This run uses the ASAP7 PDK with modified .lib files. The gates' delay, capacitance and power values were changed, so the results differ from those of the original ASAP7. The other PDK files (.lef, .gds, wire RC) are unchanged.

<file path="src/rtl/ws2812_chain_driver.sv">
// WS2812 serial driver for a chain of NUM_LEDS pixels: write-port pixel buffer,
// global brightness scaling, and a start/busy/done frame handshake.
module ws2812_chain_driver #(
    parameter  int unsigned NUM_LEDS = 7,
    parameter  int unsigned T0H_CYC  = 4,
    parameter  int unsigned T1H_CYC  = 8,
    parameter  int unsigned TBIT_CYC = 15,
    parameter  int unsigned TRST_CYC = 960,
    localparam int unsigned ADDR_W   = (NUM_LEDS > 1) ? $clog2(NUM_LEDS) : 1
) (
    input  logic              clk,
    input  logic              rst,
    input  logic              wr_en,
    input  logic [ADDR_W-1:0] wr_addr,
    input  logic [23:0]       wr_rgb,
    input  logic [7:0]        bright,
    input  logic              start,
    output logic              busy,
    output logic              done,
    output logic              ws
);

    localparam int unsigned CYC_W = $clog2(TBIT_CYC + 1);
    localparam int unsigned LAT_W = $clog2(TRST_CYC + 1);

    typedef enum logic [1:0] {
        ST_IDLE,
        ST_LOAD,
        ST_BIT,
        ST_LATCH
    } state_t;

    state_t             state, state_n;
    logic [23:0]        pix_buf [NUM_LEDS];
    logic [23:0]        sh;
    logic [CYC_W-1:0]   cyc_cnt;
    logic [4:0]         bit_cnt;
    logic [ADDR_W-1:0]  pix_cnt;
    logic [LAT_W-1:0]   lat_cnt;

    logic               cyc_last, bit_last, pix_last, lat_last;
    logic [CYC_W-1:0]   thigh;
    logic [ADDR_W-1:0]  fetch_idx;
    logic [23:0]        fetch_pix;
    logic [23:0]        fetch_word;

    function automatic logic [7:0] scale8(input logic [7:0] c, input logic [7:0] b);
        logic [15:0] p;
        p = 16'(c) * (16'(b) + 16'd1);
        return p[15:8];
    endfunction

    assign cyc_last = (cyc_cnt == CYC_W'(TBIT_CYC - 1));
    assign bit_last = (bit_cnt == 5'd23);
    assign pix_last = (pix_cnt == ADDR_W'(NUM_LEDS - 1));
    assign lat_last = (lat_cnt == LAT_W'(TRST_CYC - 1));
    assign thigh    = sh[23] ? CYC_W'(T1H_CYC) : CYC_W'(T0H_CYC);

    // Fetch index is pixel 0 in LOAD, otherwise the pixel following the one on the wire
    assign fetch_idx  = (state == ST_BIT && !pix_last) ? pix_cnt + ADDR_W'(1) : '0;
    assign fetch_pix  = pix_buf[fetch_idx];
    assign fetch_word = {scale8(fetch_pix[15:8],  bright),
                         scale8(fetch_pix[23:16], bright),
                         scale8(fetch_pix[7:0],   bright)};

    always_ff @(posedge clk or posedge rst) begin
        if (rst) state <= ST_IDLE;
        else     state <= state_n;
    end

    always_comb begin
        state_n = state;
        busy    = 1'b1;
        ws      = 1'b0;
        case (state)
            ST_IDLE: begin
                busy = 1'b0;
                if (start) state_n = ST_LOAD;
            end
            ST_LOAD: state_n = ST_BIT;
            ST_BIT: begin
                ws = (cyc_cnt < thigh);
                if (cyc_last && bit_last && pix_last) state_n = ST_LATCH;
            end
            ST_LATCH: begin
                if (lat_last) state_n = ST_IDLE;
            end
            default: state_n = ST_IDLE;
        endcase
    end

    always_ff @(posedge clk or posedge rst) begin
        if (rst) begin
            for (int unsigned i = 0; i < NUM_LEDS; i++) pix_buf[i] <= '0;
        end else if (wr_en && (32'(wr_addr) < NUM_LEDS)) begin
            pix_buf[wr_addr] <= wr_rgb;
        end
    end

    always_ff @(posedge clk or posedge rst) begin
        if (rst) begin
            sh      <= '0;
            cyc_cnt <= '0;
            bit_cnt <= '0;
            pix_cnt <= '0;
            lat_cnt <= '0;
            done    <= 1'b0;
        end else begin
            done <= (state == ST_LATCH) && lat_last;
            case (state)
                ST_LOAD: begin
                    sh      <= fetch_word;
                    cyc_cnt <= '0;
                    bit_cnt <= '0;
                    pix_cnt <= '0;
                end
                ST_BIT: begin
                    if (!cyc_last) begin
                        cyc_cnt <= cyc_cnt + CYC_W'(1);
                    end else begin
                        cyc_cnt <= '0;
                        if (!bit_last) begin
                            bit_cnt <= bit_cnt + 5'd1;
                            sh      <= {sh[22:0], 1'b0};
                        end else begin
                            bit_cnt <= '0;
                            if (!pix_last) begin
                                pix_cnt <= pix_cnt + ADDR_W'(1);
                                sh      <= fetch_word;
                            end
                        end
                    end
                end
                ST_LATCH: begin
                    lat_cnt <= lat_last ? '0 : lat_cnt + LAT_W'(1);
                end
                default: begin
                    cyc_cnt <= '0;
                    bit_cnt <= '0;
                    pix_cnt <= '0;
                    lat_cnt <= '0;
                end
            endcase
        end
    end

endmodule

</file>
<file path="config.mk">
export PLATFORM = asap7
export DESIGN_NAME = ws2812_chain_driver
export DESIGN_NICKNAME = d
export VERILOG_FILES = /design/src/rtl/ws2812_chain_driver.sv
export SDC_FILE = /design/constraint.sdc
export NUM_CORES = 1
export LEC_CHECK = 0
export BC_NLDM_LIB_FILES = /design/modified/asap7sc7p5t_AO_RVT_FF_nldm_211120.lib /design/modified/asap7sc7p5t_INVBUF_RVT_FF_nldm_220122.lib /design/modified/asap7sc7p5t_OA_RVT_FF_nldm_211120.lib /design/modified/asap7sc7p5t_SIMPLE_RVT_FF_nldm_211120.lib /design/modified/asap7sc7p5t_SEQ_RVT_FF_nldm_220123.lib
export BUFFER_PORTS_ARGS = -buffer_cell BUFx2_ASAP7_75t_R
export CORE_ASPECT_RATIO = 0.6
export CORE_MARGIN = 3
export CORE_UTILIZATION = 50
export CORNER = BC
export DETAILED_ROUTE_END_ITERATION = 6
export PLACE_DENSITY = 0.68
export SETUP_SLACK_MARGIN = 30.0
export SYNTH_ARGS = -nofsm -noshare
export SYNTH_HDL_FRONTEND = slang
export SYNTH_SLANG_ARGS = --single-unit
</file>
<file path="constraint.sdc">
# times in ps, capacitances in fF
create_clock -name clk -period 1480 [get_ports clk]
set_input_delay 74 -clock clk [delete_from_list [all_inputs] [get_ports clk]]
set_output_delay 74 -clock clk [all_outputs]
set_load 5 [all_outputs]
</file>
<file path="asap7_excerpts/config.mk">
# Excerpt of asap7/config.mk
# A value set with ?= is a default, which the design's own settings replace.
export DONT_USE_CELLS          = *x1p*_ASAP7* *xp*_ASAP7*
export DONT_USE_CELLS          += SDF* ICG*
export IO_PLACER_H             ?= M4
export IO_PLACER_V             ?= M5
export MIN_ROUTING_LAYER       ?= M2
export MIN_CLK_ROUTING_LAYER   ?= M4
export MAX_ROUTING_LAYER       ?= M7
</file>
<file path="asap7_excerpts/tech.lef">
# Excerpt of asap7/lef/asap7_tech_1x_201209.lef
LAYER M2
  TYPE ROUTING ;
  DIRECTION HORIZONTAL ;
  WIDTH 0.018 ;
  PITCH 0.045 0.036 ;
END M2
LAYER M3
  TYPE ROUTING ;
  DIRECTION VERTICAL ;
  PITCH 0.036 ;
  WIDTH 0.018 ;
END M3
LAYER M4
  TYPE ROUTING ;
  DIRECTION HORIZONTAL ;
  PITCH 0.048 ;
  WIDTH 0.024 ;
END M4
LAYER M5
  TYPE ROUTING ;
  DIRECTION VERTICAL ;
  PITCH 0.048 ;
  WIDTH 0.024 ;
END M5
LAYER M6
  TYPE ROUTING ;
  DIRECTION HORIZONTAL ;
  PITCH 0.064 ;
  WIDTH 0.032 ;
END M6
LAYER M7
  TYPE ROUTING ;
  DIRECTION VERTICAL ;
  PITCH 0.064 ;
  WIDTH 0.032 ;
  TYPE ROUTING ;
  DIRECTION VERTICAL ;
END M7
# Excerpt of asap7/lef/asap7sc7p5t_28_R_1x_220121a.lef
SITE asap7sc7p5t
  CLASS CORE ;
  SIZE 0.054 BY 0.270 ;
END asap7sc7p5t
</file>
<file path="asap7_excerpts/setRC.tcl">
# Excerpt of asap7/setRC.tcl
# kohm/um and fF/um, for estimates until the routed wires are extracted.
set_layer_rc -layer M2 -resistance 4.62311E-02 -capacitance 1.84542E-01
set_layer_rc -layer M3 -resistance 3.63251E-02 -capacitance 1.53955E-01
set_layer_rc -layer M4 -resistance 2.03083E-02 -capacitance 1.89434E-01
set_layer_rc -layer M5 -resistance 1.93005E-02 -capacitance 1.71593E-01
set_layer_rc -layer M6 -resistance 1.18619E-02 -capacitance 1.76146E-01
set_layer_rc -layer M7 -resistance 1.25311E-02 -capacitance 1.47030E-01
set_wire_rc -signal -resistance 3.23151E-02 -capacitance 1.73323E-01
set_wire_rc -clock -resistance 5.13971E-02 -capacitance 1.44549E-01
</file>
<file path="asap7_excerpts/modified/cells.lib">
/* Modified .lib (not the original ASAP7 values) */
/* Excerpt of the modified library that the flow read. Cells: for some kinds of gate, the type with
   the most total area after synthesis of run 1. Some cells of the worst setup path after synthesis
   of run 1 are included. Delay tables are given for some arcs of that path, cut to the rows and
   columns near its slews and loads. Where several tables fit an arc's edges, the slowest sets its
   delay; tables that set no delay on this path are left out. Further tables are examples, with
   their first few index points only. Units and nominal conditions, the same in each file, are given
   once. Everything else is left out. */
/* /design/modified/asap7sc7p5t_AO_RVT_FF_nldm_211120.lib (modified) */
library (asap7sc7p5t_AO_RVT_FF_nldm_211120) {
  delay_model : table_lookup;
  capacitive_load_unit (1,ff);
  leakage_power_unit : "1pW";
  time_unit : "1ps";
  voltage_unit : "1V";
  input_threshold_pct_fall : 50;
  input_threshold_pct_rise : 50;
  nom_voltage : 0.77;
  output_threshold_pct_fall : 50;
  output_threshold_pct_rise : 50;
  slew_lower_threshold_pct_fall : 10;
  slew_lower_threshold_pct_rise : 10;
  slew_upper_threshold_pct_fall : 90;
  slew_upper_threshold_pct_rise : 90;
  lu_table_template (delay_template_7x7_x1) {
    variable_1 : input_net_transition;
    variable_2 : total_output_net_capacitance;
  }
  cell (AO211x2_ASAP7_75t_R) {
    area : 0.23328;
    pin (Y) {
      direction : output;
      function : "(A1 * A2) + (B) + (C)";
      timing () {
        related_pin : "A2";
        timing_sense : positive_unate;
        timing_type : combinational;
        cell_fall (delay_template_7x7_x1) {
          index_1 ("5, 10");
          index_2 ("1.44, 2.88, 5.76");
          values ( \
            "14.9497, 17.1157, 20.7038", \
            "15.8655, 18.0253, 21.619" \
          );
        }
      }
    }
    pin (A1) {
      direction : input;
      capacitance : 1.05898;
      rise_capacitance : 1.04248;
      fall_capacitance : 1.05898;
    }
    pin (A2) {
      direction : input;
      capacitance : 1.00349;
      rise_capacitance : 0.993955;
      fall_capacitance : 1.00349;
    }
    pin (B) {
      direction : input;
      capacitance : 0.958011;
      rise_capacitance : 0.941776;
      fall_capacitance : 0.958011;
    }
    pin (C) {
      direction : input;
      capacitance : 1.00071;
      rise_capacitance : 1.00071;
      fall_capacitance : 0.998579;
    }
  }
  cell (AO21x1_ASAP7_75t_R) {
    area : 0.08748;
    leakage_power () {
      value : 119.742;
    }
    pin (Y) {
      direction : output;
      function : "(A1 * A2) + (B)";
    }
    pin (A1) {
      direction : input;
      capacitance : 0.657208;
      rise_capacitance : 0.657208;
      fall_capacitance : 0.648293;
    }
    pin (A2) {
      direction : input;
      capacitance : 0.672223;
      rise_capacitance : 0.672223;
      fall_capacitance : 0.672041;
    }
    pin (B) {
      direction : input;
      capacitance : 0.672531;
      rise_capacitance : 0.664427;
      fall_capacitance : 0.672531;
    }
  }
}
/* /design/modified/asap7sc7p5t_INVBUF_RVT_FF_nldm_220122.lib (modified) */
library (asap7sc7p5t_INVBUF_RVT_FF_nldm_211120) {
  lu_table_template (delay_template_7x7_x1) {
    variable_1 : input_net_transition;
    variable_2 : total_output_net_capacitance;
  }
  cell (BUFx2_ASAP7_75t_R) {
    area : 0.0729;
    leakage_power () {
      value : 109.593;
    }
    pin (Y) {
      direction : output;
      function : "A";
    }
    pin (A) {
      direction : input;
      capacitance : 0.467404;
      rise_capacitance : 0.467404;
      fall_capacitance : 0.467132;
    }
  }
  cell (BUFx6f_ASAP7_75t_R) {
    area : 0.1458;
    pin (Y) {
      direction : output;
      function : "A";
      timing () {
        related_pin : "A";
        timing_sense : positive_unate;
        timing_type : combinational;
        cell_fall (delay_template_7x7_x1) {
          index_1 ("20, 40, 80");
          index_2 ("5.76, 11.52");
          values ( \
            "20.7974, 23.9142", \
            "25.9785, 29.2399", \
            "33.2733, 36.7808" \
          );
        }
      }
    }
    pin (A) {
      direction : input;
      capacitance : 1.07986;
      rise_capacitance : 1.07986;
      fall_capacitance : 1.07699;
    }
  }
  cell (INVx1_ASAP7_75t_R) {
    area : 0.04374;
    leakage_power () {
      value : 43.7057;
    }
    pin (Y) {
      direction : output;
      function : "!A";
      timing () {
        related_pin : "A";
        timing_sense : negative_unate;
        timing_type : combinational;
        cell_rise (delay_template_7x7_x1) {
          index_1 ("20, 40");
          index_2 ("1.44, 2.88, 5.76");
          values ( \
            "13.2878, 18.4854, 27.2296", \
            "17.6941, 24.6568, 35.1999" \
          );
        }
      }
    }
    pin (A) {
      direction : input;
      capacitance : 0.663205;
      rise_capacitance : 0.663168;
      fall_capacitance : 0.663205;
    }
  }
}
/* /design/modified/asap7sc7p5t_OA_RVT_FF_nldm_211120.lib (modified) */
library (asap7sc7p5t_OA_RVT_FF_nldm_211120) {
  lu_table_template (delay_template_7x7_x1) {
    variable_1 : input_net_transition;
    variable_2 : total_output_net_capacitance;
  }
  power_lut_template (power_template_7x7_x1) {
    variable_1 : input_transition_time;
    variable_2 : total_output_net_capacitance;
  }
  cell (OA211x2_ASAP7_75t_R) {
    area : 0.11664;
    pin (Y) {
      direction : output;
      function : "(A1 * B * C) + (A2 * B * C)";
      timing () {
        related_pin : "B";
        timing_sense : positive_unate;
        timing_type : combinational;
        when : "(A1 * A2 * C)";
        cell_fall (delay_template_7x7_x1) {
          index_1 ("5, 10");
          index_2 ("1.44, 2.88");
          values ( \
            "28.128, 31.2948", \
            "29.8699, 33.0331" \
          );
        }
      }
    }
    pin (A1) {
      direction : input;
      capacitance : 0.530343;
      rise_capacitance : 0.525906;
      fall_capacitance : 0.530343;
    }
    pin (A2) {
      direction : input;
      capacitance : 0.559011;
      rise_capacitance : 0.558666;
      fall_capacitance : 0.559011;
    }
    pin (B) {
      direction : input;
      capacitance : 0.428277;
      rise_capacitance : 0.428277;
      fall_capacitance : 0.421685;
    }
    pin (C) {
      direction : input;
      capacitance : 0.438316;
      rise_capacitance : 0.438316;
      fall_capacitance : 0.430359;
    }
  }
  cell (OA21x2_ASAP7_75t_R) {
    area : 0.10206;
    leakage_power () {
      value : 136.152;
    }
    pin (Y) {
      direction : output;
      function : "(A1 * B) + (A2 * B)";
      internal_power () {
        related_pin : "B";
        when : "(!A1 * A2)";
        rise_power (power_template_7x7_x1) {
          index_1 ("5, 10, 20");
          index_2 ("1.44, 2.88");
          values ( \
            "0.378081, 0.395578", \
            "0.367807, 0.384143", \
            "0.359526, 0.371215" \
          );
        }
      }
    }
    pin (A1) {
      direction : input;
      capacitance : 0.60599;
      rise_capacitance : 0.597918;
      fall_capacitance : 0.60599;
    }
    pin (A2) {
      direction : input;
      capacitance : 0.63552;
      rise_capacitance : 0.63552;
      fall_capacitance : 0.635453;
    }
    pin (B) {
      direction : input;
      capacitance : 0.623595;
      rise_capacitance : 0.623595;
      fall_capacitance : 0.616667;
    }
  }
}
/* /design/modified/asap7sc7p5t_SIMPLE_RVT_FF_nldm_211120.lib (modified) */
library (asap7sc7p5t_SIMPLE_RVT_FF_nldm_250407) {
  lu_table_template (delay_template_7x7) {
    variable_1 : input_net_transition;
    variable_2 : total_output_net_capacitance;
  }
  power_lut_template (power_template_7x7) {
    variable_1 : input_transition_time;
    variable_2 : total_output_net_capacitance;
  }
  cell (AND2x2_ASAP7_75t_R) {
    area : 0.08748;
    cell_leakage_power : 158.104;
    leakage_power () {
      value : 158.104;
    }
    pin (Y) {
      direction : output;
      function : "(A * B)";
    }
    pin (A) {
      direction : input;
      capacitance : 0.548561;
      rise_capacitance : 0.548561;
      fall_capacitance : 0.537609;
    }
    pin (B) {
      direction : input;
      capacitance : 0.559701;
      rise_capacitance : 0.558855;
      fall_capacitance : 0.559701;
    }
  }
  cell (AND3x2_ASAP7_75t_R) {
    area : 0.10206;
    pin (Y) {
      direction : output;
      function : "(A * B * C)";
      timing () {
        related_pin : "A";
        timing_sense : positive_unate;
        timing_type : combinational;
        cell_fall (delay_template_7x7) {
          index_1 ("5, 10, 20");
          index_2 ("1.44, 2.88, 5.76");
          values ( \
            "12.834, 15.0919, 19.0217", \
            "14.6375, 16.8999, 20.8388", \
            "17.7892, 20.0752, 24.0383" \
          );
        }
      }
    }
    pin (A) {
      direction : input;
      capacitance : 0.634502;
      rise_capacitance : 0.633667;
      fall_capacitance : 0.634502;
    }
    pin (B) {
      direction : input;
      capacitance : 0.593965;
      rise_capacitance : 0.593965;
      fall_capacitance : 0.58331;
    }
    pin (C) {
      direction : input;
      capacitance : 0.626152;
      rise_capacitance : 0.626152;
      fall_capacitance : 0.614666;
    }
  }
  cell (FAx1_ASAP7_75t_R) {
    area : 0.20412;
    cell_leakage_power : 170.153;
    leakage_power () {
      value : 170.153;
    }
    pin (CON) {
      direction : output;
      function : "(!A * !B) + (!A * !CI) + (!B * !CI)";
    }
    pin (SN) {
      direction : output;
      function : "(A * B * !CI) + (A * !B * CI) + (!A * B * CI) + (!A * !B * !CI)";
      timing () {
        related_pin : "B";
        timing_sense : non_unate;
        timing_type : combinational;
        cell_fall (delay_template_7x7) {
          index_1 ("20, 40, 80");
          index_2 ("1.44, 2.88, 5.76");
          values ( \
            "46.6408, 67.8666, 109.538", \
            "53.6922, 75.2143, 116.995", \
            "65.0311, 88.8439, 131.958" \
          );
        }
      }
    }
    pin (A) {
      direction : input;
      capacitance : 1.79809;
      rise_capacitance : 1.79809;
      fall_capacitance : 1.79643;
    }
    pin (B) {
      direction : input;
      capacitance : 1.97294;
      rise_capacitance : 1.97006;
      fall_capacitance : 1.97294;
    }
    pin (CI) {
      direction : input;
      capacitance : 1.45314;
      rise_capacitance : 1.45116;
      fall_capacitance : 1.45314;
    }
  }
  cell (NAND2x1_ASAP7_75t_R) {
    area : 0.08748;
    cell_leakage_power : 115.376;
    leakage_power () {
      value : 115.376;
    }
    pin (Y) {
      direction : output;
      function : "(!A) + (!B)";
      timing () {
        related_pin : "B";
        timing_sense : negative_unate;
        timing_type : combinational;
        cell_fall (delay_template_7x7) {
          index_1 ("5, 10, 20");
          index_2 ("1.44, 2.88");
          values ( \
            "7.79938, 11.2888", \
            "9.49528, 13.0584", \
            "11.7512, 16.3121" \
          );
        }
      }
      internal_power () {
        related_pin : "B";
        rise_power (power_template_7x7) {
          index_1 ("5, 10");
          index_2 ("0.72, 1.44");
          values ( \
            "0.235683, 0.257677", \
            "0.214957, 0.234039" \
          );
        }
      }
    }
    pin (A) {
      direction : input;
      capacitance : 0.884764;
      rise_capacitance : 0.884764;
      fall_capacitance : 0.857154;
    }
    pin (B) {
      direction : input;
      capacitance : 0.886051;
      rise_capacitance : 0.884731;
      fall_capacitance : 0.886051;
    }
  }
  cell (NOR2x1_ASAP7_75t_R) {
    area : 0.08748;
    cell_leakage_power : 51.3776;
    leakage_power () {
      value : 51.3776;
    }
    pin (Y) {
      direction : output;
      function : "(!A * !B)";
      timing () {
        related_pin : "A";
        timing_sense : negative_unate;
        timing_type : combinational;
        cell_rise (delay_template_7x7) {
          index_1 ("5, 10, 20");
          index_2 ("0.72, 1.44");
          values ( \
            "5.76612, 7.3715", \
            "6.80184, 8.45846", \
            "8.13618, 10.1113" \
          );
        }
      }
    }
    pin (A) {
      direction : input;
      capacitance : 0.860658;
      rise_capacitance : 0.831673;
      fall_capacitance : 0.860658;
    }
    pin (B) {
      direction : input;
      capacitance : 0.87231;
      rise_capacitance : 0.87231;
      fall_capacitance : 0.870762;
    }
  }
  cell (OR3x1_ASAP7_75t_R) {
    area : 0.08748;
    cell_leakage_power : 122.315;
    leakage_power () {
      value : 122.315;
    }
    pin (Y) {
      direction : output;
      function : "(A) + (B) + (C)";
      timing () {
        related_pin : "C";
        timing_sense : positive_unate;
        timing_type : combinational;
        cell_fall (delay_template_7x7) {
          index_1 ("10, 20");
          index_2 ("0.72, 1.44, 2.88");
          values ( \
            "26.8223, 30.1582, 35.6938", \
            "29.0358, 32.3564, 37.8946" \
          );
        }
      }
    }
    pin (A) {
      direction : input;
      capacitance : 0.640621;
      rise_capacitance : 0.640621;
      fall_capacitance : 0.639418;
    }
    pin (B) {
      direction : input;
      capacitance : 0.600923;
      rise_capacitance : 0.589431;
      fall_capacitance : 0.600923;
    }
    pin (C) {
      direction : input;
      capacitance : 0.633343;
      rise_capacitance : 0.6205;
      fall_capacitance : 0.633343;
    }
  }
  cell (TIEHIx1_ASAP7_75t_R) {
    area : 0.04374;
    cell_leakage_power : 0.925385;
    leakage_power () {
      value : 0.925385;
    }
    pin (H) {
      direction : output;
      function : "1";
    }
  }
  cell (XNOR2x2_ASAP7_75t_R) {
    area : 0.16038;
    cell_leakage_power : 142.016;
    leakage_power () {
      value : 142.016;
    }
    pin (Y) {
      direction : output;
      function : "(A * B) + (!A * !B)";
    }
    pin (A) {
      direction : input;
      capacitance : 0.952371;
      rise_capacitance : 0.94673;
      fall_capacitance : 0.952371;
    }
    pin (B) {
      direction : input;
      capacitance : 0.892619;
      rise_capacitance : 0.892619;
      fall_capacitance : 0.808031;
    }
  }
  cell (XOR2x2_ASAP7_75t_R) {
    area : 0.16038;
    pin (Y) {
      direction : output;
      function : "(A * !B) + (!A * B)";
      timing () {
        related_pin : "B";
        timing_sense : non_unate;
        timing_type : combinational;
        cell_rise (delay_template_7x7) {
          index_1 ("40, 80");
          index_2 ("1.44, 2.88");
          values ( \
            "35.0758, 37.8703", \
            "41.9837, 44.782" \
          );
        }
      }
    }
    pin (A) {
      direction : input;
      capacitance : 0.876327;
      rise_capacitance : 0.808473;
      fall_capacitance : 0.876327;
    }
    pin (B) {
      direction : input;
      capacitance : 0.951931;
      rise_capacitance : 0.951931;
      fall_capacitance : 0.946176;
    }
  }
}
/* /design/modified/asap7sc7p5t_SEQ_RVT_FF_nldm_220123.lib (modified) */
library (asap7sc7p5t_SEQ_RVT_FF_nldm_220123) {
  lu_table_template (delay_template_7x7) {
    variable_1 : input_net_transition;
    variable_2 : total_output_net_capacitance;
  }
  power_lut_template (passive_power_template_7x1) {
    variable_1 : input_transition_time;
  }
  cell (DFFASRHQNx1_ASAP7_75t_R) {
    area : 0.37908;
    leakage_power () {
      value : 205.925;
    }
    pin (QN) {
      direction : output;
      function : "IQN";
      timing () {
        related_pin : "CLK";
        timing_sense : non_unate;
        timing_type : rising_edge;
        cell_rise (delay_template_7x7) {
          index_1 ("5, 10, 20");
          index_2 ("0.72, 1.44, 2.88");
          values ( \
            "40.6383, 44.5234, 50.9359", \
            "42.3049, 46.2011, 52.6167", \
            "45.2835, 49.1801, 55.5952" \
          );
        }
      }
    }
    pin (CLK) {
      direction : input;
      capacitance : 0.543404;
      rise_capacitance : 0.543404;
      fall_capacitance : 0.543195;
      internal_power () {
        when : "(!D * !RESETN * !SETN * !QN)";
        rise_power (passive_power_template_7x1) {
          index_1 ("5, 10, 20");
          values ( \
            "0.46161, 0.454931, 0.448461" \
          );
        }
      }
    }
    pin (D) {
      direction : input;
      capacitance : 0.673303;
      rise_capacitance : 0.673303;
      fall_capacitance : 0.670152;
    }
    pin (RESETN) {
      direction : input;
      capacitance : 0.867142;
      rise_capacitance : 0.867142;
      fall_capacitance : 0.864327;
    }
    pin (SETN) {
      direction : input;
      capacitance : 1.25762;
      rise_capacitance : 1.25508;
      fall_capacitance : 1.25762;
    }
    ff (IQN,IQNN) {
      clear : "!SETN";
      clocked_on : "CLK";
      next_state : "!D";
      preset : "!RESETN";
    }
  }
}
</file>
The following results are with the modified .lib, not the original.
# Yosys cells after proc, flatten, opt, wreduce, memory -nomap -nowiden
# Index checks and enable logic that the tools add are counted.
# W data, S select, Z words.
[totals] regBits=217 input_bits=39 wordCells=87
[op_classes] n_addsub=5 mul=3 order_cmp=5 n_eq_ne=14 n_mux=29 bitwise_logic=3 reduce_logical=14
[op_table] cell="$bwmux W168" n=1
[op_table] cell="$mux W24" n=6
[op_table] cell="$bmux W24 S3" n=1
[op_table] cell="$demux W24 S3" n=1
[op_table] cell="$pmux W24 S2" n=1
[op_table] cell="$mul A8 B16 Y16" n=2
[op_table] cell="$pmux W10 S2" n=1
[op_table] cell="$mul A8 B9 Y16" n=1
[op_table] cell="$mux W3" n=4
[op_table] cell="$add A10 B1 Y10 const B" n=1
[op_table] cell="$eq A10 B10 Y1 const B" n=1
[op_table] cell="$mux W10" n=1
[op_table] cell="$mux W5" n=2
[op_table] cell="$ne A2 B2 Y1 const B" n=5
[op_table] cell="$pmux W5 S2" n=1
[op_table] cell="$add A8 B1 Y9 const B" n=1
[op_table] cell="$ge A4 B4 Y1 const B" n=2
[op_table] cell="$mux W4" n=2
[op_table] cell="$not A3 Y4" n=2
[op_table] cell="$pmux W2 S4" n=1
[op_table] cell="$pmux W4 S2" n=1
[op_table] cell="$logic_and A1 B1 Y1" n=6
[op_table] cell="$mux W2" n=3
[op_table] cell="$pmux W3 S2" n=1
[op_table] cell="other kinds (22)" n=25

# Longest topological paths before layout
# Gate-level depths: netlist of run 1.
[depth] word_depth=13 ltp_mapped=32 mapped_depth_nobuf=27

# Least setup slack after synthesis of run 1
# OpenSTA, ideal clock, no wires.
[synth_timing] path_kind="flip-flop to flip-flop" startpoint="register pix_cnt[2]" endpoint="register sh[22]" t_arrival_ps=764.3 setup_slack_ps=710.3 path_stages_with_launch=33 n_path_buf=5 synth_period_minus_slack_ps=769.7 cell_sequence="DFFASRHQNx1 BUFx6f OAI21x1 OR3x2 BUFx6f BUFx3 BUFx3 AND2x2 AO221x1 OA211x2 AO21x1 BUFx3 INVx1 XNOR2x2 NAND2x1 OA21x2 OA222x2 INVx1 FAx1 INVx1 FAx1 INVx1 FAx1 XOR2x2 NAND2x1 OR3x1 AO21x1 OA21x2 AND2x2 AO211x2 OA21x2 OR4x1 AND3x2"
[synth_via] elab_chain_cells=13
[synth_lines] item="start, declared" line="38" source="logic [ADDR_W-1:0] pix_cnt;"
[synth_lines] item="start signal, assigned" line="128" source="pix_cnt <= pix_cnt + ADDR_W'(1);"
[synth_lines] item="branches (longest 13 deep; another with $mul A8 B16 Y16)"
[synth_lines] item="end signal, assigned" line="112" source="sh <= fetch_word;"
[synth_lines] item="end signal, assigned" line="124" source="sh <= {sh[22:0], 1'b0};"
[synth_lines] item="end signal, assigned" line="129" source="sh <= fetch_word;"
[synth_lines] item="end, declared" line="35" source="logic [23:0] sh;"
# Parallel ways; which one is timed is not known. The select of a mux whose other input is x is not followed.
# A chain may end at the register's enable or synchronous reset.

# Worst setup path in the final report of run 1
[layout_timing] startpoint="register pix_cnt[1]" endpoint="register sh[13]"
# Same word-level chain as after synthesis.

# Cells and area after synthesis of run 1, for the excerpt's cell types
[synth_cells_by_type] cell_type="DFFASRHQNx1" n=217 area_um2=82.260
[synth_cells_by_type] cell_type="OA21x2" n=216 area_um2=22.045
[synth_cells_by_type] cell_type="NAND2x1" n=220 area_um2=19.246
[synth_cells_by_type] cell_type="FAx1" n=91 area_um2=18.575
[synth_cells_by_type] cell_type="XNOR2x2" n=79 area_um2=12.670
[synth_cells_by_type] cell_type="AND2x2" n=126 area_um2=11.022
[synth_cells_by_type] cell_type="BUFx2" n=127 area_um2=9.258
[synth_cells_by_type] cell_type="OR3x1" n=88 area_um2=7.698
[synth_cells_by_type] cell_type="INVx1" n=169 area_um2=7.392
[synth_cells_by_type] cell_type="AO21x1" n=83 area_um2=7.261
[synth_cells_by_type] cell_type="NOR2x1" n=75 area_um2=6.561
[synth_cells_by_type] cell_type="OA211x2" n=53 area_um2=6.182
[synth_cells_by_type] cell_type="XOR2x2" n=34 area_um2=5.453
[synth_cells_by_type] cell_type="AO211x2" n=3 area_um2=0.700
[synth_cells_by_type] cell_type="BUFx6f" n=2 area_um2=0.292
[synth_cells_by_type] cell_type="AND3x2" n=2 area_um2=0.204
[synth_cells_by_type] cell_type="TIEHIx1" n=1 area_um2=0.044
[synth_cells_by_type] cell_type="types not in the excerpt (34)" n=443 area_um2=52.386
[synth_cells_by_type] cell_type="all cells" n=2029 area_um2=269.249

# Cell delays on the worst setup path before layout of run 1
# OpenSTA, ideal clock, no wires.
[synth_launch] path_kind="flip-flop to flip-flop" launch_clock_arrival_ps=0.0
[synth_arcs] cell_type="DFFASRHQNx1" pins="CLK -> QN" edge_in_out="rise -> rise" input_transition_ps=0.0 output_load_fF=1.08 cell_delay_ps=40.9
[synth_arcs] cell_type="BUFx6f" pins="A -> Y" edge_in_out="rise -> rise" input_transition_ps=17.5 output_load_fF=5.03 cell_delay_ps=18.3
[synth_arcs] cell_type="OAI21x1" pins="A1 -> Y" edge_in_out="rise -> fall" input_transition_ps=10.0 output_load_fF=7.46 cell_delay_ps=22.5
[synth_arcs] cell_type="OR3x2" pins="C -> Y" edge_in_out="fall -> fall" input_transition_ps=44.8 output_load_fF=4.47 cell_delay_ps=47.0
[synth_arcs] cell_type="BUFx6f" pins="A -> Y" edge_in_out="fall -> fall" input_transition_ps=23.8 output_load_fF=9.58 cell_delay_ps=23.9
[synth_arcs] cell_type="BUFx3" pins="A -> Y" edge_in_out="fall -> fall" input_transition_ps=13.8 output_load_fF=5.67 cell_delay_ps=22.1
[synth_arcs] cell_type="BUFx3" pins="A -> Y" edge_in_out="fall -> fall" input_transition_ps=14.6 output_load_fF=5.64 cell_delay_ps=22.3
[synth_arcs] cell_type="AND2x2" pins="B -> Y" edge_in_out="fall -> fall" input_transition_ps=14.6 output_load_fF=0.57 cell_delay_ps=16.8
[synth_arcs] cell_type="AO221x1" pins="C -> Y" edge_in_out="fall -> fall" input_transition_ps=5.8 output_load_fF=0.42 cell_delay_ps=17.5
[synth_arcs] cell_type="OA211x2" pins="B -> Y" edge_in_out="fall -> fall" input_transition_ps=6.6 output_load_fF=0.67 cell_delay_ps=27.0
[synth_arcs] cell_type="AO21x1" pins="B -> Y" edge_in_out="fall -> fall" input_transition_ps=10.2 output_load_fF=0.56 cell_delay_ps=13.6
[synth_arcs] cell_type="BUFx3" pins="A -> Y" edge_in_out="fall -> fall" input_transition_ps=5.8 output_load_fF=8.02 cell_delay_ps=21.4
[synth_arcs] cell_type="[10 not listed]"
[synth_arcs] cell_type="INVx1" pins="A -> Y" edge_in_out="fall -> rise" input_transition_ps=23.4 output_load_fF=1.97 cell_delay_ps=16.1
[synth_arcs] cell_type="FAx1" pins="B -> SN" edge_in_out="rise -> fall" input_transition_ps=20.1 output_load_fF=2.61 cell_delay_ps=63.9
[synth_arcs] cell_type="XOR2x2" pins="B -> Y" edge_in_out="fall -> rise" input_transition_ps=51.6 output_load_fF=0.88 cell_delay_ps=36.0
[synth_arcs] cell_type="NAND2x1" pins="B -> Y" edge_in_out="rise -> fall" input_transition_ps=9.0 output_load_fF=1.84 cell_delay_ps=10.1
[synth_arcs] cell_type="OR3x1" pins="C -> Y" edge_in_out="fall -> fall" input_transition_ps=13.8 output_load_fF=0.67 cell_delay_ps=27.4
[synth_arcs] cell_type="AO21x1" pins="A2 -> Y" edge_in_out="fall -> fall" input_transition_ps=12.0 output_load_fF=1.11 cell_delay_ps=14.4
[synth_arcs] cell_type="OA21x2" pins="B -> Y" edge_in_out="fall -> fall" input_transition_ps=7.9 output_load_fF=1.12 cell_delay_ps=14.3
[synth_arcs] cell_type="AND2x2" pins="B -> Y" edge_in_out="fall -> fall" input_transition_ps=9.1 output_load_fF=1.00 cell_delay_ps=15.6
[synth_arcs] cell_type="AO211x2" pins="A2 -> Y" edge_in_out="fall -> fall" input_transition_ps=6.8 output_load_fF=0.64 cell_delay_ps=14.1
[synth_arcs] cell_type="OA21x2" pins="A2 -> Y" edge_in_out="fall -> fall" input_transition_ps=5.2 output_load_fF=2.26 cell_delay_ps=20.2
[synth_arcs] cell_type="OR4x1" pins="C -> Y" edge_in_out="fall -> fall" input_transition_ps=11.1 output_load_fF=0.63 cell_delay_ps=33.5
[synth_arcs] cell_type="AND3x2" pins="A -> Y" edge_in_out="fall -> fall" input_transition_ps=13.0 output_load_fF=0.67 cell_delay_ps=14.4
[synth_path_end] t_arrival_ps=764.3 required_time_ps=1474.5 setup_slack_ps=710.3

The following results are with the modified .lib, not the original.
==> out/results.ini, run 1 <==
[outcome]
run_status = finished, violations left
violations = slew limit

[sta]
setup_tns_ps = 0
slew_violations = 58
max_freq_mhz = 1030
period_needed_ps = 975
worst_slew_pin_slew_ps = 357
grt_setup_unrepaired = false
clock_skew_ps = 6.93
hold_violations = 0
hold_ws_ps = 24.1
period_share = 0.658
relSlewSlack = -0.116
setup_viol = 0
worst_slack_ps = 505

[clock_network]
h-tree-depth = 1
numCtsBuffers = 15
root_buffer = BUFx8
cts.sinks = 217
cts_resized = 0
clock_latency_ps = 74
clk_pin_slew_ps = 15
cts_tree = done
cts_setup_buffers = 0
ctsHoldBuffers = 0
cts_buffer_depth = 3

[yosys]
ys_async_sr_fraction = 1.00
syn_avg_cell_area_sq_um = 0.133
seq_area_frac_synth = 0.306
synth_ff_type = DFFASRHQNx1
syn_inst = 2029
synth_top_area_frac = 0.306
ys_types = 51
synth_warnings = 1
synth_top_area_cell = DFFASRHQNx1
synth_seq_cells = 217
ys_top_cells_by_area = DFFASRHQNx1 31%, OA21x2 8.2%, NAND2x1 7.1%
netlist_area_sq_um = 269

[drt]
num_vias = 19900
wirelength_um = 6620
drc = 0
ant_nets = 0
first_pass_iters = 5
drtIter0Drc = 539
drt-wirelength-per-cell_um = 2.83
vias_per_cell = 8.50

[floorplanning]
die_w_um = 36.0
core-area_sq_um = 525
ios = 42
row_count = 65
dieArea_sq_um = 862
die_h_um = 24.0
initial_core_util = 0.513

[worst_setup_path]
crit_arrival_ps = 1031
required_ps = 1537
end_kind = flop
crit_type = reg2reg
start_kind = flop
crit_fanout = 30

[place]
hpwlAfterDp_um = 4700
gp_congestion = 0.601
preCtsSetupSlack_ps = 526
io_buffers = 41

[grt]
grt_pass1_vias = 17100
grt_util_all_layers = 0.0881
grt_start_max_net_pins = 101
grt_pass1_wl_um = 9910
grt_overflow = 0

[cells_and_area]
finalNetCount = 2297
antennaDiodeCount = 0
final_common_cell = NAND2x1
final_layout_size_suffix_gt1_frac = 0.340
layout_common_cells = 220 x NAND2x1, 217 x DFFASRHQNx1, 217 x TIEHIx1, 216 x OA21x2, 168 x INVx1
area_delta_synth_final_pct = 4.96
fin_util = 0.538

[min_path]
hold_class = in2reg

[job]
maxCapViolations = 0

-- critical path, stage by stage (launching register included) --
cell and delay [ps]:
DFFASRHQNx1 107, OAI21x1 74, OR3x2 89, BUFx3 51, AND2x2 29, AO221x1 18, OA211x2 31, AOI21x1 25
AND2x2 29, XNOR2x2 29, OR3x1 27, AND2x2 16, OA222x2 22, INVx1 13, FAx1 35, INVx1 17
FAx1 38, INVx1 17, FAx1 67, OA21x2 34, OR3x1 24, OA211x2 30, OA21x2 19, OA21x2 23
OA211x2 25, OR3x1 30, AOI22x1 11
-- logic make-up after synthesis --
logic type      synth area share
simple gates               0.236
compound gates             0.231
buf+inv                   0.0723
flops                      0.306
xor+xnor                  0.0738
fa+ha+maj                 0.0812
other cells             0.000162
-- stage by stage --
step,area [sq um],cells
2_1_floorplan,279,2245
3_3_place_gp,276,2313
3_5_place_dp,276,2313
4_1_cts,283,2338
5_1_grt,283,2338
6_report,283,2338
-- worst paths after layout --
path                                 to  depth (start not counted)        from  slack [ps]
min                            state[0]                          3       start          24
max in group asynchronous   pix_buf[48]                          4         rst        1155
min in group asynchronous  pix_buf[133]                          2         rst          33
min reg2reg                       sh[2]                          1       sh[2]          42
max reg2reg                      sh[13]                         26  pix_cnt[1]         505
max                              sh[13]                         26  pix_cnt[1]         505
-- synthesized netlist by cell type (all sizes together) (24+ instances only) --
cell,instances
NOR2,75
OAI21,32
INV,172
OR4,26
MAJ,25
FA,91
BUF,154
OR3,89
NAND2,221
AND2,127
AND3,75
AND4,24
XOR2,35
OA211,53
OR2,62
AO21,83
DFFASRHQN,217
XNOR2,88
AOI21,28
OA21,216
-- per-layer routing --
metal / global-route usage / wire [um]
M3: 0.156 / 2870
M2: 0.233 / 2590
M4: 0.0310 / 1030
M6: 0 / 0
M5: 0.0114 / 124
M7: 0 / 0
-- flip-flops by register name, summed over array words and instances (netlist names) --
register and count:
pix_buf 168, sh 24, lat_cnt 10, bit_cnt 5, cyc_cnt 4, pix_cnt 3, state 2, done 1
-- area by class of cell --
cell class              count  area (sq um)
clock inverters             7          1.04
multi-input cells        1485           168
inverters                 172          7.60
tie cells                 217          9.49
well taps                 163          4.75
clock buffers              18          5.28
repair buffers             59          4.62
flip-flops and latches    217          82.3
fillers                  2742           242
Power of run 1 is not shown: default switching activity piles up to over one toggle a cycle in this logic, so the estimate is an artifact.
==> run 2: changes to the inputs <==
--- a/config.mk
+++ b/config.mk
@@ -5,6 +5,7 @@
 export SDC_FILE = /design/constraint.sdc
 export NUM_CORES = 1
 export LEC_CHECK = 0
+export ABC_AREA = 1
 export BC_NLDM_LIB_FILES = /design/modified/asap7sc7p5t_AO_RVT_FF_nldm_211120.lib /design/modified/asap7sc7p5t_INVBUF_RVT_FF_nldm_220122.lib /design/modified/asap7sc7p5t_OA_RVT_FF_nldm_211120.lib /design/modified/asap7sc7p5t_SIMPLE_RVT_FF_nldm_211120.lib /design/modified/asap7sc7p5t_SEQ_RVT_FF_nldm_220123.lib
 export BUFFER_PORTS_ARGS = -buffer_cell BUFx2_ASAP7_75t_R
 export CORE_ASPECT_RATIO = 0.6
@@ -12,7 +13,7 @@
 export CORE_UTILIZATION = 50
 export CORNER = BC
 export DETAILED_ROUTE_END_ITERATION = 6
-export PLACE_DENSITY = 0.68
+export PLACE_DENSITY = 0.71
 export SETUP_SLACK_MARGIN = 30.0
 export SYNTH_ARGS = -nofsm -noshare
 export SYNTH_HDL_FRONTEND = slang
==> constraint.sdc (replaced) <==
# times in ps, capacitances in fF
create_clock -name clk -period 790 [get_ports clk]
set_input_delay 39.5 -clock clk [delete_from_list [all_inputs] [get_ports clk]]
set_output_delay 39.5 -clock clk [all_outputs]
set_load 5 [all_outputs]
The following results are with the modified .lib, not the original.
==> out/results.ini, run 2 <==
[sta]
setup_viol = 0  ; unchanged
slew_violations = 0  ; was 58
period_share = 0.918  ; was 0.658
relSlewSlack = 0.0718  ; was -0.116
worst_slack_ps = 64.8  ; was 505 ps
clock_skew_ps = 7.13  ; was 6.93 ps
max_freq_mhz = 1380  ; was 1030 MHz
setup_tns_ps = 0  ; unchanged
period_needed_ps = 725  ; was 975 ps
worst_slew_pin_slew_ps = 297  ; was 357 ps
grt_setup_unrepaired = false  ; unchanged
hold_violations = 0  ; unchanged

[yosys]
seq_area_frac_synth = 0.301  ; was 0.306
synth_comb_area_leader = simple AND/OR/NAND/NOR gates  ; unchanged
ys_types = 44  ; was 51
syn_avg_cell_area_sq_um = 0.128  ; was 0.133 sq um
yosysMostFrequentCell = INVx1  ; was NAND2x1
synth_ff_type = DFFASRHQNx1  ; unchanged
netlist_area_sq_um = 273  ; was 269 sq um
ys_async_sr_fraction = 1.00  ; unchanged
synth_compound_area_frac = 0.195  ; was 0.231
synth_top_area_frac = 0.301  ; was 0.306
synth_top_area_cell = DFFASRHQNx1  ; unchanged
ys_top_cells_by_area = DFFASRHQNx1 30%, NOR2x1 8.3%, FAx1 6.8%  ; was DFFASRHQNx1 31%, OA21x2 8.2%, NAND2x1 7.1%
synthTopCellsByCount = 275 x INVx1, 258 x NOR2x1, 217 x DFFASRHQNx1, 187 x AO21x1, 182 x NAND2x1  ; was 220 x NAND2x1, 217 x DFFASRHQNx1, 216 x OA21x2, 169 x INVx1, 127 x BUFx2
synth_seq_cells = 217  ; unchanged
syn_inst = 2128  ; was 2029
synth_warnings = 1  ; unchanged
synth_xor_area_frac = 0.0511  ; was 0.0738
yosys.area_share.simple = 0.300  ; was 0.236
synth_fa_ha_area_frac = 0.0699  ; was 0.0812

[floorplanning]
ios = 42  ; unchanged
die_w_um = 36.2  ; was 36.0 um
core-area_sq_um = 537  ; was 525 sq um
dieArea_sq_um = 872  ; was 862 sq um
row_count = 66  ; was 65
die_h_um = 24.1  ; was 24.0 um
initial_core_util = 0.509  ; was 0.513

[grt]
grt_pass1_vias = 17300  ; was 17100
grt_pass1_wl_um = 9020  ; was 9910 um
grt_util_all_layers = 0.0770  ; was 0.0881
grt_start_max_net_pins = 97  ; was 101
grt_overflow = 0  ; unchanged

[clock_network]
clk_pin_slew_ps = 15  ; about the same
cts_tree = done  ; unchanged
cts.sinks = 217  ; unchanged
root_buffer = BUFx8  ; unchanged
cts_resized = 0  ; unchanged
numCtsBuffers = 15  ; unchanged
cts_buffer_depth = 3  ; unchanged
clock_latency_ps = 74  ; about the same
h-tree-depth = 1  ; unchanged

[cells_and_area]
largest_reg_flops = 168  ; unchanged
finalNetCount = 2488  ; was 2297
num-fill-cells = 2713  ; was 2742
area_delta_synth_final_pct = 7.06  ; was 4.96%
final_layout_size_suffix_gt1_frac = 0.238  ; was 0.340
largest_registers = pix_buf x168, sh x24, lat_cnt x10  ; unchanged
top_register = pix_buf  ; unchanged
final_common_cell = INVx1  ; was NAND2x1
antennaDiodeCount = 0  ; unchanged
layout_common_cells = 274 x INVx1, 258 x NOR2x1, 217 x DFFASRHQNx1, 217 x TIEHIx1, 187 x AO21x1  ; was 220 x NAND2x1, 217 x DFFASRHQNx1, 217 x TIEHIx1, 216 x OA21x2, 168 x INVx1

[outcome]
run_status = completed  ; was finished, violations left

[place]
io_buffers = 41  ; unchanged
hpwlAfterDp_um = 4190  ; was 4700 um
preCtsSetupSlack_ps = 56.7  ; was 526 ps
gp_congestion = 0.580  ; was 0.601

[worst_setup_path]
worstReg2RegStart = state[1]  ; was pix_cnt[1]
required_ps = 846  ; was 1537 ps
end_kind = flop  ; unchanged
regToRegSetupSlack_ps = 65  ; was 505 ps
crit_type = reg2reg  ; unchanged
crit_start = state[1]  ; was pix_cnt[1]
crit_arrival_ps = 781  ; was 1031 ps
start_kind = flop  ; unchanged
crit_fanout = 22  ; was 30

[drt]
drc = 0  ; unchanged
drtIter0Drc = 355  ; was 539
ant_nets = 0  ; unchanged
num_vias = 18900  ; was 19900
first_pass_iters = 4  ; was 5
vias_per_cell = 7.49  ; was 8.50
drt-wirelength-per-cell_um = 2.26  ; was 2.83 um
wirelength_um = 5710  ; was 6620 um

[min_path]
hold_path_startpoint = wr_rgb[4]  ; was start
hold_class = in2reg  ; unchanged

[job]
maxCapViolations = 0  ; unchanged

[run 2: cell count changes after synthesis, sizes merged, moves of 85 or more]
cell and change:
OR3 -88, OA21 -85, INV +110, NOR3 +105, AO21 +104, NOR2 +195
[run 2: layout make-up]
cell class	instances	area [sq um]	share of cell area
multi-input cells	1512	168	0.575
flip-flops and latches	217	82.3	0.281
inverters	282	12.5	0.0429
tie cells	217	9.49	0.0325
repair buffers	113	9.10	0.0311
clock buffers	19	5.37	0.0184
well taps	166	4.84	0.0166
clock inverters	4	0.627	0.00214
[run 2: logic make-up (layout without fill, tap and decap cells)]
logic type                 count (synthesis)  in the layout
other                                      1            217
DFF                                      217            217
buffers and inverters                    398            418
and+or+nand+nor                          825            825
adders and majority gates                 95             95
AOI/OAI and AO/OA                        505            505
xor gates and xnor gates                  87             87
[run 2: path summary, 6_finish.rpt]
check	endpoint	cells past startpoint
hold / removal	pix_buf[124]	3
hold reg to reg	pix_buf[114]	1
max in group asynchronous	pix_buf[2]	4
setup / recovery	sh[12]	26
setup reg to reg	sh[12]	26
min in group asynchronous	bit_cnt[2]	3
[run 2: per-stage QoR]
step | cells | util | hold WS (ps) | instance area (sq um)
after floorplan | 2344 | - | 40.6 | 283
after global placement | 2462 | 0.527 | 41.6 | 283
after detailed placement | 2462 | 0.527 | 42.1 | 283
after CTS | 2525 | 0.544 | 0.655 | 292
after global routing | 2530 | 0.545 | 0.867 | 292
final | 2530 | 0.545 | 4.14 | 292
[run 2: timing repair]
| item | in CTS | in global routing |
|---|---|---|
| setup endpoints to repair | 0 | 2 |
| setup buffers | 0 | 4 |
| hold buffers | 40 | 1 |
| hold endpoints to repair | 171 | 1 |
[run 2: layer usage]
| layer | wire length (um) | vias up | part of all wire | track usage |
|---|---|---|---|---|
| M7 | 0 | - | 0 | 0 |
| M6 | 0 | 0 | 0 | 0 |
| M5 | 116 | 2 | 0.020 | 0.0103 |
| M4 | 743 | 90 | 0.13 | 0.0178 |
| M3 | 2640 | 1198 | 0.46 | 0.146 |
| M2 | 2210 | 10800 | 0.39 | 0.200 |
| M1 | - | 6853 | - | - |
[run 2: worst max-delay path, cell delays in order (launching register included)]
cell	delay, ps
DFFASRHQNx1	73
INVx3	14
NAND2x2	23
NOR3x2	37
NAND2x2	32
BUFx3	28
OA21x2	22
AND2x2	17
NOR2x2	14
AND2x2	24
XOR2x2	28
XOR2x2	28
FAx1	38
INVx1	20
FAx1	39
INVx1	17
FAx1	54
NAND2x1	28
AND2x2	25
INVx1	16
OR4x1	36
NAND2x1	13
AOI21x1	14
OAI21x1	13
XOR2x2	27
NOR2x1	6
OAI21x1	13
Power of run 2 is left out for the same reason.
==> run 3: changes to the inputs <==
--- a/config.mk
+++ b/config.mk
@@ -13,7 +13,7 @@
 export CORE_UTILIZATION = 50
 export CORNER = BC
 export DETAILED_ROUTE_END_ITERATION = 6
-export PLACE_DENSITY = 0.71
+export PLACE_DENSITY_LB_ADDON = 0.05
 export SETUP_SLACK_MARGIN = 30.0
 export SYNTH_ARGS = -nofsm -noshare
 export SYNTH_HDL_FRONTEND = slang
==> constraint.sdc (replaced) <==
# times in ps, capacitances in fF
create_clock -name clk -period 790 [get_ports clk]
set_input_delay 39.5 -clock clk [delete_from_list [all_inputs] [get_ports clk]]
set_output_delay 39.5 -clock clk [all_outputs]
set_load 1 [all_outputs]
The following results are with the modified .lib, not the original.
==> out/results.ini, run 3 (same netlist as run 2, synthesis figures left out) <==
[outcome]
run_status = completed  ; unchanged

[cells_and_area]
largest_reg_flops = 168  ; unchanged
final_layout_size_suffix_gt1_frac = 0.240  ; was 0.238
num-fill-cells = 2881  ; was 2713
stdcell_count = 2537  ; was 2530
area_delta_synth_final_pct = 7.38  ; was 7.06%
largest_registers = pix_buf x168, sh x24, lat_cnt x10  ; unchanged
finalNetCount = 2494  ; was 2488
final_common_cell = INVx1  ; unchanged
top_register = pix_buf  ; unchanged
layout_common_cells = 274 x INVx1, 258 x NOR2x1, 217 x DFFASRHQNx1, 217 x TIEHIx1, 187 x AO21x1  ; unchanged
antennaDiodeCount = 0  ; unchanged

[worst_setup_path]
crit_path_max_incr_delay_ps = 64  ; was 73 ps
crit_fanout = 27  ; was 22
worstPathCellList = NOR2x2, INVx4, NAND2x2, BUFx3, AOI21x1, NOR3x1, NOR2x1, NAND2x1, FAx1, FAx1, INVx1, FAx1, INVx1, FAx1, NAND2x1, AND2x2, INVx1, OR4x1, NAND2x1, AOI21x1, OAI21x1, XOR2x2, NOR2x1, OAI21x1
crit_type = reg2reg  ; unchanged
end_kind = flop  ; unchanged
start_kind = flop  ; unchanged
crit_arrival_ps = 780  ; was 781 ps
path_common_cell = FAx1
required_ps = 849  ; was 846 ps
cpMaxStageDelayCell = DFFASRHQNx1  ; unchanged

[clock_network]
cts.sinks = 217  ; unchanged
cts_tree = done  ; unchanged
root_buffer = BUFx8  ; unchanged
clk_pin_slew_ps = 17  ; was 15 ps
numCtsBuffers = 15  ; unchanged
cts_resized = 0  ; unchanged
clock_latency_ps = 76  ; was 74 ps
cts_buffer_depth = 3  ; unchanged
h-tree-depth = 1  ; unchanged

[sta]
clock_skew_ps = 6.74  ; was 7.13 ps
period_needed_ps = 721  ; was 725 ps
setup_viol = 0  ; unchanged
max_freq_mhz = 1390  ; was 1380 MHz
setup_tns_ps = 0  ; unchanged
slew_violations = 0  ; unchanged
relSlewSlack = 0.290  ; was 0.0718
worst_slew_pin_slew_ps = 227  ; was 297 ps
period_share = 0.913  ; was 0.918
grt_setup_unrepaired = false  ; unchanged
hold_violations = 0  ; unchanged

[place]
gp_congestion = 0.571  ; was 0.580
io_buffers = 41  ; unchanged
place_inst = 2463  ; was 2462
hpwlAfterDp_um = 4270  ; was 4190 um

[floorplanning]
ios = 42  ; unchanged
row_count = 66  ; unchanged
dieArea_sq_um = 872  ; unchanged
die_h_um = 24.1  ; unchanged
core-area_sq_um = 537  ; unchanged
die_w_um = 36.2  ; unchanged
initial_core_util = 0.509  ; unchanged

[drt]
ant_nets = 0  ; unchanged
drtIter0Drc = 344  ; was 355
first_pass_iters = 4  ; unchanged
vias_per_cell = 7.39  ; was 7.49
dr_wl_m3_um = 2670  ; was 2640 um
wirelength_um = 5860  ; was 5710 um
num_vias = 18800  ; was 18900
drc = 0  ; unchanged
drt-wirelength-per-cell_um = 2.31  ; was 2.26 um
m2Wirelength_um = 2470  ; was 2210 um
wl_m4_um = 624  ; was 743 um

[grt]
grt_overflow = 0  ; unchanged
grt_pass1_vias = 16900  ; was 17300
grt_pass1_wl_um = 9150  ; was 9020 um
grt_util_all_layers = 0.0790  ; was 0.0770
grt_start_max_net_pins = 76  ; was 97

[min_path]
hold_class = in2reg  ; unchanged

[job]
maxCapViolations = 0  ; unchanged

==> run 3: cell types whose count changed in the layout (fill, tap and decap cells not counted), sizes merged <==
cell  delta
INV      -1
BUF      +8
==> run 3: metrics by stage <==
stage / utilization / setup slack [ps] / hold slack [ps] / instance area, sq um
after detailed placement: 0.527 / 54.5 / 41.9 / 283
after global placement: 0.527 / 63.2 / 41.7 / 283
after floorplan: - / 127 / 40.6 / 283
final: 0.546 / 68.8 / 3.52 / 293
after CTS: 0.545 / 47.2 / 0.447 / 293
after global routing: 0.546 / 37.4 / 0.277 / 293
==> run 3: cell type report <==
class	count	area, sq um	area share
Inverter	282	12.5	0.0428
Clock inverter	3	0.496	0.00169
Clock buffer	21	5.89	0.0201
Tap cell	166	4.84	0.0165
Tie cell	217	9.49	0.0324
Sequential cell	217	82.3	0.280
Timing Repair Buffer	119	9.59	0.0327
Multi-Input combinational cell	1512	168	0.573
==> run 3: worst paths after layout <==
path,from,end,cells past startpoint,slack [ps]
max reg2reg,pix_cnt[1],sh[12],24,69
min reg2reg,pix_buf[61],pix_buf[61],1,42
max in group asynchronous,rst,pix_buf[97],5,592
min in group asynchronous,rst,bit_cnt[4],4,11
max,pix_cnt[1],sh[12],24,69
min,wr_rgb[18],pix_buf[18],3,4
==> run 3: worst max-delay path: cells and delay by family, from the launching register on <==
family / cells / cell delay [ps]
AO/OA/AOI/OAI: 4 / 49
XOR/XNOR: 1 / 27
adder cells (fa/ha/maj): 4 / 189
buffers and inverters: 5 / 109
flip-flops: 1 / 64
AND/OR/NAND/NOR: 10 / 244
==> run 3: per-layer routing <==
| metal | track usage | up-vias | share of wire |
|---|---|---|---|
| M4 | 0.0227 | 69 | 0.11 |
| M7 | 0 | - | 0 |
| M6 | 0 | 0 | 0 |
| M1 | - | 6864 | - |
| M5 | 0.00964 | 0 | 0.017 |
| M3 | 0.146 | 1000 | 0.45 |
| M2 | 0.206 | 10800 | 0.42 |
==> run 3: repair_timing <==
| action | CTS | global route |
|---|---|---|
| endpoints found under the setup margin | 0 | 10 |
| hold buffers | 42 | 1 |
| endpoints found under the hold margin | 170 | 3 |
| setup buffers | 0 | 7 |
Power of run 3 is left out for the same reason.
